$ cat src/rtl/abs_saturation_pipe.sv
// abs_saturation_pipe: two-stage valid/ready absolute-value pipeline for signed samples,
// with per-beat saturate/wrap handling of the most-negative value and an event counter.
module abs_saturation_pipe #(
    parameter int WIDTH     = 8,
    parameter int CNT_WIDTH = 16
) (
    input  logic                 clk,
    input  logic                 rst_n,
    input  logic                 in_valid,
    output logic                 in_ready,
    input  logic [WIDTH-1:0]     in_data,
    input  logic                 sat_en,
    output logic                 out_valid,
    input  logic                 out_ready,
    output logic [WIDTH-2:0]     out_data,
    output logic                 out_sat,
    output logic [CNT_WIDTH-1:0] sat_count,
    input  logic                 cnt_clr
);

    if (WIDTH < 2) begin : g_bad_width
        $error("abs_saturation_pipe: WIDTH must be >= 2");
    end
    if (CNT_WIDTH < 1) begin : g_bad_cnt_width
        $error("abs_saturation_pipe: CNT_WIDTH must be >= 1");
    end

    localparam logic [WIDTH-1:0] MOST_NEG = {1'b1, {(WIDTH-1){1'b0}}};

    logic                 s1_valid_q, s1_valid_d;
    logic [WIDTH-1:0]     s1_data_q, s1_data_d;
    logic                 s1_sat_en_q, s1_sat_en_d;
    logic                 s2_valid_q, s2_valid_d;
    logic [WIDTH-2:0]     s2_data_q, s2_data_d;
    logic                 s2_sat_q, s2_sat_d;
    logic [CNT_WIDTH-1:0] sat_count_q, sat_count_d;

    logic                 in_xfer;
    logic                 out_xfer;
    logic                 s2_load;
    logic                 is_most_neg;
    logic [WIDTH-2:0]     neg_mag;
    logic [WIDTH-2:0]     mag;

    always_comb begin
        out_xfer = s2_valid_q && out_ready;
        s2_load  = s1_valid_q && (!s2_valid_q || out_xfer);
        in_ready = rst_n && (!s1_valid_q || s2_load);
        in_xfer  = in_valid && in_ready;
    end

    // Low bits of (~x + 1) depend only on the low bits of x, so the sign bit is not needed.
    always_comb begin
        is_most_neg = (s1_data_q == MOST_NEG);
        neg_mag     = ~s1_data_q[WIDTH-2:0] + (WIDTH-1)'(1);
        mag         = s1_data_q[WIDTH-2:0];
        if (is_most_neg) begin
            mag = s1_sat_en_q ? '1 : '0;
        end else if (s1_data_q[WIDTH-1]) begin
            mag = neg_mag;
        end
    end

    always_comb begin
        s1_valid_d  = s1_valid_q;
        s1_data_d   = s1_data_q;
        s1_sat_en_d = s1_sat_en_q;
        if (in_xfer) begin
            s1_valid_d  = 1'b1;
            s1_data_d   = in_data;
            s1_sat_en_d = sat_en;
        end else if (s2_load) begin
            s1_valid_d = 1'b0;
        end
    end

    always_comb begin
        s2_valid_d = s2_valid_q;
        s2_data_d  = s2_data_q;
        s2_sat_d   = s2_sat_q;
        if (s2_load) begin
            s2_valid_d = 1'b1;
            s2_data_d  = mag;
            s2_sat_d   = is_most_neg;
        end else if (out_xfer) begin
            s2_valid_d = 1'b0;
        end
    end

    // Clear takes priority; the transfer coinciding with a clear is not counted.
    always_comb begin
        sat_count_d = sat_count_q;
        if (cnt_clr) begin
            sat_count_d = '0;
        end else if (out_xfer && s2_sat_q && (sat_count_q != '1)) begin
            sat_count_d = sat_count_q + CNT_WIDTH'(1);
        end
    end

    always_ff @(posedge clk or negedge rst_n) begin
        if (!rst_n) begin
            s1_valid_q  <= 1'b0;
            s1_data_q   <= '0;
            s1_sat_en_q <= 1'b0;
            s2_valid_q  <= 1'b0;
            s2_data_q   <= '0;
            s2_sat_q    <= 1'b0;
            sat_count_q <= '0;
        end else begin
            s1_valid_q  <= s1_valid_d;
            s1_data_q   <= s1_data_d;
            s1_sat_en_q <= s1_sat_en_d;
            s2_valid_q  <= s2_valid_d;
            s2_data_q   <= s2_data_d;
            s2_sat_q    <= s2_sat_d;
            sat_count_q <= sat_count_d;
        end
    end

    assign out_valid = s2_valid_q;
    assign out_data  = s2_data_q;
    assign out_sat   = s2_sat_q;
    assign sat_count = sat_count_q;

endmodule
$ cat config.mk
export PLATFORM = ihp-sg13g2
export DESIGN_NAME = abs_saturation_pipe
export DESIGN_NICKNAME = d
export VERILOG_FILES = /design/src/rtl/abs_saturation_pipe.sv
export SDC_FILE = /design/constraint.sdc
export NUM_CORES = 1
export LEC_CHECK = 0
export BUFFER_PORTS_ARGS = -buffer_cell sg13g2_buf_2
export CORE_MARGIN = 20
export CORE_UTILIZATION = 45
export DETAILED_ROUTE_END_ITERATION = 10
export PLACE_DENSITY_LB_ADDON = 0.2
export SLEW_MARGIN = 5
export SYNTH_ARGS = -nofsm -noshare
export SYNTH_HDL_FRONTEND = slang
export SYNTH_SLANG_ARGS = --single-unit
export TNS_END_PERCENT = 20
$ cat constraint.sdc
create_clock -name clk -period 2 [get_ports clk]
set_clock_uncertainty 0.1 [all_clocks]
set_input_delay 0.1 -clock clk [delete_from_list [all_inputs] [get_ports clk]]
set_output_delay 0.1 -clock clk [all_outputs]
set_load 0.01 [all_outputs]
== Word-level counts from Yosys, hierarchy flattened ==
Index checks and enable logic that the tools add are counted.

* Flip-flop bits (word level): 35
* Bits of input ports: 14
* Output and inout bits: 26
* Word-level logic and storage cells: 34

* Add/subtract/negate cells: 2
* Eq/ne operators: 2
* Muxes and demuxes: 9
* Bitwise logic cells: 1
* Reduce and logical (&&, ||, !) cells: 13

{| class="wikitable"
|+ Operators with widths
! operator !! count
|-
| 16-bit two-way mux || 2
|-
| 7-bit two-way mux || 3
|-
| 16-bit by 1-bit adder with 16-bit output (second input constant) || 1
|-
| 16-bit != test (second input constant) || 1
|-
| 8-bit equality test (second input constant) || 1
|-
| 7-bit by 1-bit adder with 7-bit output (second input constant) || 1
|-
| 7-bit NOT || 1
|-
| 1-bit logical AND || 6
|-
| 2-bit nonzero test || 3
|-
| 1-bit two-way mux || 4
|-
| 1-bit zero test || 2
|-
| 1-bit logical OR || 2
|}

== Longest topological paths before layout ==
Gate-level depths: netlist of the first run.

* Depth in word-level cells: 7
* Mapped depth: 5
* Depth with buffers taken out: 4

== Worst setup path before layout of the first run ==
No wires, ideal clock.

* Kind: flip-flop to flip-flop
* Start: register sat_count_q[9] (netlist: sat_count[9])
* End: register sat_count_q[14] (netlist: sat_count[14])
* Setup time: 0.138 ns
* Arrival: 0.963 ns
* Data required time: 1.762 ns
* Setup slack: 0.799 ns
* Cell stages (with the launch flop): 5
* Buffers on the path: 0
* Clock period less this slack: 1.201 ns
* Cell sequence: dfrbpq_1 -> nand4_1 -> nor4_2 -> nand2b_2 -> a221oi_1

* Word-level cells in the longest chain between the ends: 3
* Elaborated cells on any way between the ends: 6
* Classes of those cells: add/sub: 1; eq/ne: 1; mux: 2; reduce/logical: 2

{| class="wikitable"
|+ RTL lines
! what !! line !! text
|-
| start: declaration || 36 || <nowiki>logic [CNT_WIDTH-1:0] sat_count_q, sat_count_d;</nowiki>
|-
| start signal: assignment || 116 || <nowiki>sat_count_q <= sat_count_d;</nowiki>
|-
| 16-bit by 1-bit adder with 16-bit output or 16-bit != test (tied branches) || 96, 95 ||
|-
| 16-bit two-way mux or 1-bit logical AND (tied branches) || 95 || <nowiki>end else if (out_xfer && s2_sat_q && (sat_count_q != '1)) begin</nowiki>
|-
| 16-bit two-way mux or 2-bit nonzero test (tied branches) || - ||
|}

Parallel ways exist; a longest one is shown, timed or not. The select of a mux whose other input is x is not followed.
A chain may end at the register's enable or synchronous reset.

== Worst setup path after layout of the first run ==
* Start: register sat_count_q[7] (netlist: sat_count[7])
* End: register sat_count_q[14] (netlist: sat_count[14])

Same word-level chain as after synthesis.

==> out/results.ini, run 1 <==
[global_route]
grt_pass1_wl_um = 9360
first_global_vias = 1404
antenna_found_initial = 0
grt.total_usage_pct = 5.635
overflow = 0
grt_max_degree = 9

[route]
wl_per_cell_um = 25.28
num_vias = 1462
drt_first_iter_violations = 78
vias_per_cell = 6.169
dr.pass1.iters = 4
drtAntennaViolNets = 0
wirelength_um = 5992
drc = 0

[sta]
max_freq_ghz = 0.7486
fin_crit_sh_pct = 66.79
rsz0062_at_grt = no
hold_viol = 0
setup_viol_count_final = 0
slew_viol_final = 0
tns_ns = 0
drv_fanout = 0
timing.final.ws_setup_ns = 0.6641
period_needed_ns = 1.336
tightest_slew_ns = 0.3025
relSlewSlack_pct = 87.94

[power_and_ir_drop]
p_sw_uw = 298.4
p_per_area_mw_per_mm2 = 422.2
power_mw = 1.616
p_clk_share_pct = 21.4
p_int_mw = 1.318
p_seq_share_pct = 67.0
ir_drop_mv = 2.502
combPwrFrac_pct = 11.6
p_leak_nw = 196.1
swShare_pct = 18.46

[finish]
finalNetCount = 248
multiInputGateArea_sq_mm = 0.001305
post-route-util_pct = 58.42
final_cell_area_sq_mm = 0.003828
area_growth_pct = 23.18
seqCellArea_sq_mm = 0.001715
drive_gt1_share_pct = 22.36
fillers = 330
antenna_cells = 0

[clock_network]
clk_latency_ns = 0.23
cts.htree.levels = 3
cts_setup_buffers = 0
cts_tree = done
cts_buffer_depth = 2
clk_pin_slew_ns = 0.04
cts-root-buf = buf_4
cts_buffers = 9
cts_num_sinks = 35

[die]
die_x_um = 123.1
num_rows = 21
tap_cells = 0
io_pins = 40
initial_core_util_pct = 47.43
fp.dieArea_sq_mm = 0.01515
die_h_um = 123.1
core_sq_mm = 0.006554

[synthesis]
synthFlopType = dfrbpq_1
ys_types = 29
synth_area_leaders = dfrbpq_1 55%, mux2_1 7.0%, a21oi_1 3.8%
yosys.area.top_type = dfrbpq_1
yosysTopAreaCellShare_pct = 55.17
yosysMostFrequentCell = dfrbpq_1
synthTopCellsByCount = 35 x dfrbpq_1, 13 x a21oi_1, 13 x nand2_1
ys.warnings.count = 1
synth_area_sq_mm = 0.003108
netlist_instances = 168
synth.avg_cell_area_sq_um = 18.50
synth_fp_nets = 182
ys_seq_elements = 35
ys_seq_area_share_pct = 55.17

[critical_path]
critPathLaunchType = flip-flop
crit_slowest_cell = nor4_2
crit_family = simple AND/OR/NAND/NOR gates
end_kind = flip-flop
critPathMaxFanout = 6
cp_cell_sequence = nand4_1, nor4_2, nand2b_2, a221oi_1
critPathKind = reg2reg
worst-path-buf-inv = 0
max_stage_delay_ns = 0.32
critical_path_required_ns = 1.99
cp.arrival_ns = 1.33
ff2ff_setup_slack_ns = 0.66

[placed_design]
placed_area_sq_mm = 0.003491
gp_congestion = 0.5319
io_buffers = 39
dp_slack_ns = 0.6717
place_hpwl_um = 4640

[run]
max_cap_viol_count = 0

[outcome]
outcome = complete, no violations

[min_path]
hold_path.class = in2reg

==> worst reg2reg max path, delay by kind of cell, from the launching register on <==
family	cells	stage delay, ns
AOI/OAI and AO/OA	1	0.15
DFF	1	0.24
and+or+nand+nor	3	0.71
==> layout by cell type, fill, tap and decap left out, drive strengths merged <==
master       instances
a21oi               13
a221oi               1
a22oi                6
and2                 4
and3                 4
and4                 2
buf                 56
dfrbpq              35
dlygate4sd3         11
inv                 16
mux2                12
nand2               13
nand2b               4
nand3                6
nand3b               1
nand4                7
nor2                 6
nor2b                5
nor3                 8
nor4                 4
o21ai               11
or2                  2
or3                  3
or4                  2
xor2                 5
==> path summary, 6_finish.rpt <==
check                                  start             to  cells past startpoint
min in group asynchronous              rst_n   s1_data_q[5]                      2
max in group asynchronous              rst_n   sat_count[5]                      4
worst min register to register   out_data[6]    out_data[6]                      2
worst max-delay path            sat_count[7]  sat_count[14]                      4
worst max register to register  sat_count[7]  sat_count[14]                      4
worst min-delay path               out_ready     s1_valid_q                      3
==> through the flow <==
step,hold slack [ns],std cells
after floorplan,0.09701,168
after global placement,0.1823,212
after detailed placement,0.1886,212
after CTS,0.009425,237
after global routing,0.02785,237
final,0.01541,237
==> metal layers <==
layer | global-route usage, % | up-vias | part of all wire [%] | routed length [um]
Metal1 | - | 769 | - | -
Metal2 | 15.62 | 646 | 57 | 3407
Metal3 | 7.914 | 45 | 40 | 2377
Metal4 | 0 | 2 | 3.4 | 203
Metal5 | 0 | - | 0.050 | 3
==> cells by family (layout without fill, tap and decap cells) <==
kind of cell	after synthesis	count (layout)	share of synthesized area, %
buf+inv	14	83	2.861
flops	35	35	55.17
mux	12	12	7.006
simple gates	71	71	23.06
xor+xnor	5	5	2.335
compound gates	31	31	9.567
==> final cells by class <==
class                   instances  area share [%]
flip-flops and latches         35           44.79
multi-input cells             119           34.08
repair buffers                 58           15.45
clock buffers                   9           3.412
inverters                      11           1.564
clock inverters                 5          0.7109
==> sequential cells by signal (all words and copies together), names as in the netlist <==
signal and count:
out_data 7, out_sat 1, out_valid 1, s1_data_q 8
s1_sat_en_q 1, s1_valid_q 1, sat_count 16
==> repair_timing <==
item	CTS	global route
hold endpoints to repair	13	0
gates resized for setup	0	0
hold buffers	11	0
==> power by group through the flow <==
stage | Combinational (mW) | Sequential, mW | Clock (mW)
detailed placement | 0.178 | 1.10 | 0
floorplan | 0.0893 | 1.10 | 0
CTS | 0.191 | 1.09 | 0.351
finish | 0.187 | 1.08 | 0.345
global placement | 0.174 | 1.09 | 0
global route | 0.207 | 1.09 | 0.381
No activity file was read; power rests on OpenSTA's default activity.
==> run 2: changes to the inputs <==
==> constraint.sdc (replaced) <==
create_clock -name clk -period 1.1 [get_ports clk]
set_clock_uncertainty 0.1 [all_clocks]
set_input_delay 0.055 -clock clk [delete_from_list [all_inputs] [get_ports clk]]
set_output_delay 0.055 -clock clk [all_outputs]
set_load 0.01 [all_outputs]
==> run 2 against run 1 <==
Against the previous run: the run now ends with setup timing unresolved; register-to-register slack got worse by 0.70 ns; critical path type unchanged; critical endpoint is now sat_count[8]; clock power grew 84%; utilization grew 7.1 points.
==> out/results.ini, run 2 (synthesized netlist as in run 1, its figures left out) <==
[die]
num_rows = 21  ; unchanged
initial_core_util_pct = 47.43  ; unchanged
fp.dieArea_sq_mm = 0.01515  ; unchanged
core_sq_mm = 0.006554  ; unchanged
tap_cells = 0  ; unchanged
die_h_um = 123.1  ; unchanged
die_x_um = 123.1  ; unchanged
io_pins = 40  ; unchanged

[route]
drt_first_iter_violations = 98  ; +26%
wirelength_um = 6407  ; +6.9%
vias_per_cell = 5.777  ; -6.3%
wl_per_cell_um = 22.64  ; -10%
dr.pass1.iters = 4  ; unchanged
drc = 0  ; unchanged
drtAntennaViolNets = 0  ; unchanged
num_vias = 1635  ; +12%

[finish]
final_common_cell = buf_2
area_growth_pct = 38.18
largest_reg_flops = 16  ; unchanged
finalNetCount = 294  ; +19%
stdcell_count = 283  ; +19%
drive_gt1_share_pct = 30.04  ; +7.7 points
final_cell_mix = 48 x buf_2, 43 x buf_1, 28 x dfrbpq_1
antenna_cells = 0  ; unchanged
final_cell_area_sq_mm = 0.004295  ; +12%
post-route-util_pct = 65.53  ; +7.1 points

[clock_network]
cts-root-buf = buf_4
cts_buffer_depth = 2  ; unchanged
cts_num_sinks = 35  ; unchanged
clk_pin_slew_ns = 0.04  ; about the same
clk_latency_ns = 0.23  ; about the same
cts.htree.levels = 3  ; unchanged
cts_tree = done
cts_buffers = 9  ; unchanged

[power_and_ir_drop]
ir_drop_mv = 3.623  ; +45%
p_leak_nw = 167.6  ; -15%
p_per_area_mw_per_mm2 = 695.2  ; +65%

[placed_design]
gp_congestion = 0.5149  ; -3.2%
io_buffers = 39  ; unchanged
place_hpwl_um = 4947  ; +6.6%
dp_slack_ns = -0.08357  ; -0.7552 ns
placed_area_sq_mm = 0.003808  ; +9.1%
dp_cells = 250  ; +18%

[outcome]
outcome = finished with violations
violations = setup timing

[sta]
max_freq_ghz = 0.8794  ; +17%
hold_ws_ns = 0.04502  ; +0.02961 ns
rsz0062_at_grt = yes
drv_fanout = 0  ; unchanged
period_needed_ns = 1.137  ; -0.1987 ns
hold_viol = 0  ; unchanged
relSlewSlack_pct = 90.86  ; +2.9 points
setup_viol_count_final = 6  ; +6
tightest_slew_ns = 0.2293  ; -0.07319 ns
timing.final.ws_setup_ns = -0.03711  ; -0.7013 ns
slew_viol_final = 0  ; unchanged
fin_crit_sh_pct = 103.4  ; +37 points

[global_route]
grt_max_degree = 9  ; unchanged
overflow = 0  ; unchanged
first_global_vias = 1622  ; +16%
grt_pass1_wl_um = 9993  ; +6.8%
grt.total_usage_pct = 5.880  ; +0.24 points
antenna_found_initial = 0  ; unchanged

[critical_path]
crit_slowest_cell = and4_2
max_stage_delay_ns = 0.21  ; -0.11 ns
critPathLaunchType = flip-flop
cp.arrival_ns = 1.14  ; -0.19 ns
end_kind = flip-flop
critPathMaxFanout = 4  ; -2
cp_cell_sequence = and4_2, buf_1, nand4_1, or3_1, a21oi_1
reg2regPathDepth = 5  ; +1
critical_path_required_ns = 1.10  ; -0.89 ns
critPathKind = reg2reg

[min_path]
min_path_cells = 3  ; unchanged
hold_path.class = in2reg

[run]
max_cap_viol_count = 0  ; unchanged

## run 2: cell types whose count changed in the layout (fill, tap and decap cells not counted), moves of 3 or more
cell	change
dfrbpq_2	+7
nor3_2	+3
buf_1	+35
buf_2	+9
dfrbpq_1	-7
a21oi_2	+4
nor3_1	-3
a21oi_1	-4
## run 2: path summary, 6_finish.rpt
path                       slack, ns    startpoint             to
min in group asynchronous       0.08         rst_n   s1_data_q[5]
max                            -0.04  sat_count[0]   sat_count[8]
max in group asynchronous       0.51         rst_n  sat_count[10]
min reg2reg                     0.19   out_data[6]    out_data[6]
min                             0.05     out_ready   sat_count[0]
max reg2reg                    -0.04  sat_count[0]   sat_count[8]
## run 2: worst max-delay path, delay by kind of cell (launching register included)
kind,cells,cell delay [ns]
simple gates,3,0.54
flops,1,0.20
compound gates,1,0.07
buf+inv,1,0.09
## run 2: layout make-up
type	count	area, sq um
fillers	333	2259
clock buffers	9	130.6
multi-input cells	119	1384
flip-flops and latches	35	1727
clock inverters	5	27.22
repair buffers	104	965.3
inverters	11	59.88
## run 2: per-layer routing
layer	global-route usage [%]	wire [um]	vias up
Metal2	15.87	3610	738
Metal3	8.583	2655	33
Metal5	0	0	-
Metal4	0	141	0
Metal1	-	-	864
## run 2: timing repair
| item | CTS | global route |
|---|---|---|
| pin swaps | 8 | 18 |
| setup buffers | 1 | 6 |
| endpoints found under the hold margin | 13 | 0 |
| resized for setup | 4 | 15 |
| endpoints found under the setup margin | 17 | 28 |
| hold buffers | 12 | 0 |
## run 2: report_power, final
| part | switching (mW) | internal (mW) |
|---|---|---|
| Sequential | 0.0543 | 1.90 |
| Combinational | 0.190 | 0.206 |
| Clock | 0.321 | 0.313 |
## run 2: per-stage QoR
stage,TNS (ns),power [mW]
floorplan,-0.1353,2.156
global placement,-0.1994,2.331
detailed placement,-0.5220,2.344
CTS,-0.1619,2.999
global route,-0.8733,3.094
finish,-0.1366,2.986
==> run 3: changes to the inputs <==
--- a/config.mk
+++ b/config.mk
@@ -8,6 +8,7 @@
 export BUFFER_PORTS_ARGS = -buffer_cell sg13g2_buf_2
 export CORE_MARGIN = 20
 export CORE_UTILIZATION = 45
+export CTS_BUF_LIST = sg13g2_buf_8
 export DETAILED_ROUTE_END_ITERATION = 10
 export PLACE_DENSITY_LB_ADDON = 0.2
 export SLEW_MARGIN = 5
==> run 3 against run 2 <==
Against the previous run: the flow still finishes with violations (setup timing); clock power up 53%; final area up 1.4%; first-iteration DRC count up 38%; wire length up 0.64%; sequential share of layout area down 0.55 points; die area unchanged; cell count down 0.35%; maximum frequency up 1.5%; via count up 0.31%; register-to-register slack better by 0.02 ns; utilization up 0.91 points; global-route usage up 0.053 points; critical path type unchanged.
==> out/results.ini, run 3 (synthesized netlist as in run 1, its figures left out) <==
[outcome]
outcome = finished with violations
violations = setup timing

[power_and_ir_drop]
p_clk_share_pct = 29.2  ; +8.0 points
swShare_pct = 18.07  ; -0.85 points
p_per_area_mw_per_mm2 = 763.7  ; +9.8%
p_sw_uw = 600.9  ; +6.4%
p_leak_nw = 166.0  ; -0.96%
ir_drop_mv = 6.840  ; +89%
p_int_mw = 2.725  ; +13%
combPwrFrac_pct = 11.8  ; -1.5 points
p_seq_share_pct = 59.0  ; -6.5 points

[sta]
tns_ns = -0.07501  ; +0.06155 ns
timing.final.ws_setup_ns = -0.01990  ; +0.01721 ns
hold_viol = 0  ; unchanged
setup_viol_count_final = 5  ; -1
relSlewSlack_pct = 90.66  ; -0.19 points
slew_viol_final = 0  ; unchanged
period_needed_ns = 1.120  ; -0.01721 ns
tightest_slew_ns = 0.2341  ; +0.004844 ns
drv_fanout = 0  ; unchanged
rsz0062_at_grt = yes
fin_crit_sh_pct = 101.8  ; -1.6 points
max_freq_ghz = 0.8929  ; +1.5%

[min_path]
hold_path.class = in2reg

[global_route]
overflow = 0  ; unchanged
antenna_found_initial = 0  ; unchanged
grt_max_degree = 9  ; unchanged
grt_pass1_wl_um = 10100  ; +1.1%
first_global_vias = 1641  ; +1.2%
grt.total_usage_pct = 5.933  ; +0.053 points

[run]
max_cap_viol_count = 0  ; unchanged

[finish]
largest_reg_flops = 16  ; unchanged
antenna_cells = 0  ; unchanged
final_cell_area_sq_mm = 0.004355  ; +1.4%
area_growth_pct = 40.11
final_cell_mix = 48 x buf_2, 43 x buf_1, 28 x dfrbpq_1
final_common_cell = buf_2
drive_gt1_share_pct = 29.08  ; -0.96 points
finalNetCount = 293  ; -0.34%

[die]
initial_core_util_pct = 47.43  ; unchanged
die_x_um = 123.1  ; unchanged
num_rows = 21  ; unchanged
die_h_um = 123.1  ; unchanged
core_sq_mm = 0.006554  ; unchanged
io_pins = 40  ; unchanged
fp.dieArea_sq_mm = 0.01515  ; unchanged
tap_cells = 0  ; unchanged

[critical_path]
cp.arrival_ns = 1.06  ; -0.08 ns
critPathLaunchType = flip-flop
max_stage_delay_ns = 0.21  ; about the same
end_kind = flip-flop
crit_family = simple AND/OR/NAND/NOR gates
critPathMaxFanout = 4  ; unchanged
critPathKind = reg2reg
crit_slowest_cell = and4_2
critical_path_required_ns = 1.04  ; -0.06 ns
cp_cell_sequence = and4_2, buf_1, nand4_1, or3_1, a21oi_1
worst-path-buf-inv = 1  ; unchanged

[placed_design]
placed_area_sq_mm = 0.003808  ; unchanged
place_hpwl_um = 4947  ; unchanged
io_buffers = 39  ; unchanged
gp_congestion = 0.5149  ; unchanged

[route]
wirelength_um = 6448  ; +0.64%
dr.pass1.iters = 4  ; unchanged
drtAntennaViolNets = 0  ; unchanged
drt_first_iter_violations = 135  ; +38%
num_vias = 1640  ; +0.31%
vias_per_cell = 5.816  ; +0.66%
drc = 0  ; unchanged
wl_per_cell_um = 22.87  ; +1.0%

[clock_network]
cts_num_sinks = 35  ; unchanged
cts.htree.levels = 3  ; unchanged
cts_buffers = 9  ; unchanged
cts_buffer_depth = 2  ; unchanged
cts-root-buf = buf_8
clk_latency_ns = 0.17  ; -0.06 ns
clk_pin_slew_ns = 0.03  ; about the same
cts_tree = done

## run 3: area by class of cell
| type | instances | area, sq um |
|---|---|---|
| clock buffer | 9 | 212.3 |
| fill | 335 | 2199 |
| multi-input combinational | 119 | 1377 |
| clock inverter | 5 | 27.22 |
| timing repair buffer | 103 | 950.7 |
| sequential | 35 | 1727 |
| inverter | 11 | 59.88 |
## run 3: what timing repair did
| item | CTS | global route |
|---|---|---|
| endpoints found under the setup margin | 16 | 28 |
| resized for setup | 4 | 12 |
| hold endpoints to repair | 10 | 1 |
| setup buffers | 4 | 3 |
| hold buffers | 10 | 1 |
| pin swaps | 7 | 18 |
## run 3: routing by layer
| layer | routed length (um) | part of all wire [%] | global-route usage (%) | up-vias |
|---|---|---|---|---|
| Metal1 | - | - | - | 860 |
| Metal2 | 3607 | 56 | 16.05 | 737 |
| Metal3 | 2656 | 41 | 8.629 | 43 |
| Metal5 | 0 | 0 | 0 | - |
| Metal4 | 184 | 2.9 | 0 | 0 |
## run 3: path summary, 6_finish.rpt
check	slack (ns)	endpoint	cells after the start	startpoint
max	-0.02	sat_count[8]	5	sat_count[1]
min	0.04	sat_count[4]	3	cnt_clr
max reg2reg	-0.02	sat_count[8]	5	sat_count[1]
min reg2reg	0.18	out_data[6]	2	out_data[6]
max in group asynchronous	0.45	sat_count[11]	3	rst_n
min in group asynchronous	0.14	s1_data_q[0]	2	rst_n
## run 3: power by group through the flow
| stage | clock network [mW] | registers [mW] | logic (mW) |
|---|---|---|---|
| after floorplan | 0 | 1.99 | 0.162 |
| after global placement | 0 | 1.97 | 0.362 |
| after detailed placement | 0 | 1.97 | 0.371 |
| after CTS | 0.991 | 1.96 | 0.394 |
| after global routing | 1.04 | 1.98 | 0.428 |
| final | 0.972 | 1.96 | 0.391 |
## run 3: tightest hold or removal path, stage by stage
cell and delay (ns):
buf_2 0.08, nor2_1 0.04, mux2_1 0.10
## run 3: metrics by stage
step | hold WS, ns | instances | total power [mW] | setup slack [ns] | util, %
2_1_floorplan | 0.05201 | 168 | 2.156 | -0.03586 | -
3_3_place_gp | 0.1323 | 250 | 2.331 | -0.03473 | 58.11
3_5_place_dp | 0.1326 | 250 | 2.344 | -0.08357 | 58.11
4_1_cts | 0.03219 | 278 | 3.349 | -0.03011 | 65.03
5_1_grt | 0.05494 | 282 | 3.446 | -0.09062 | 66.45
6_report | 0.04434 | 282 | 3.326 | -0.01990 | 66.45
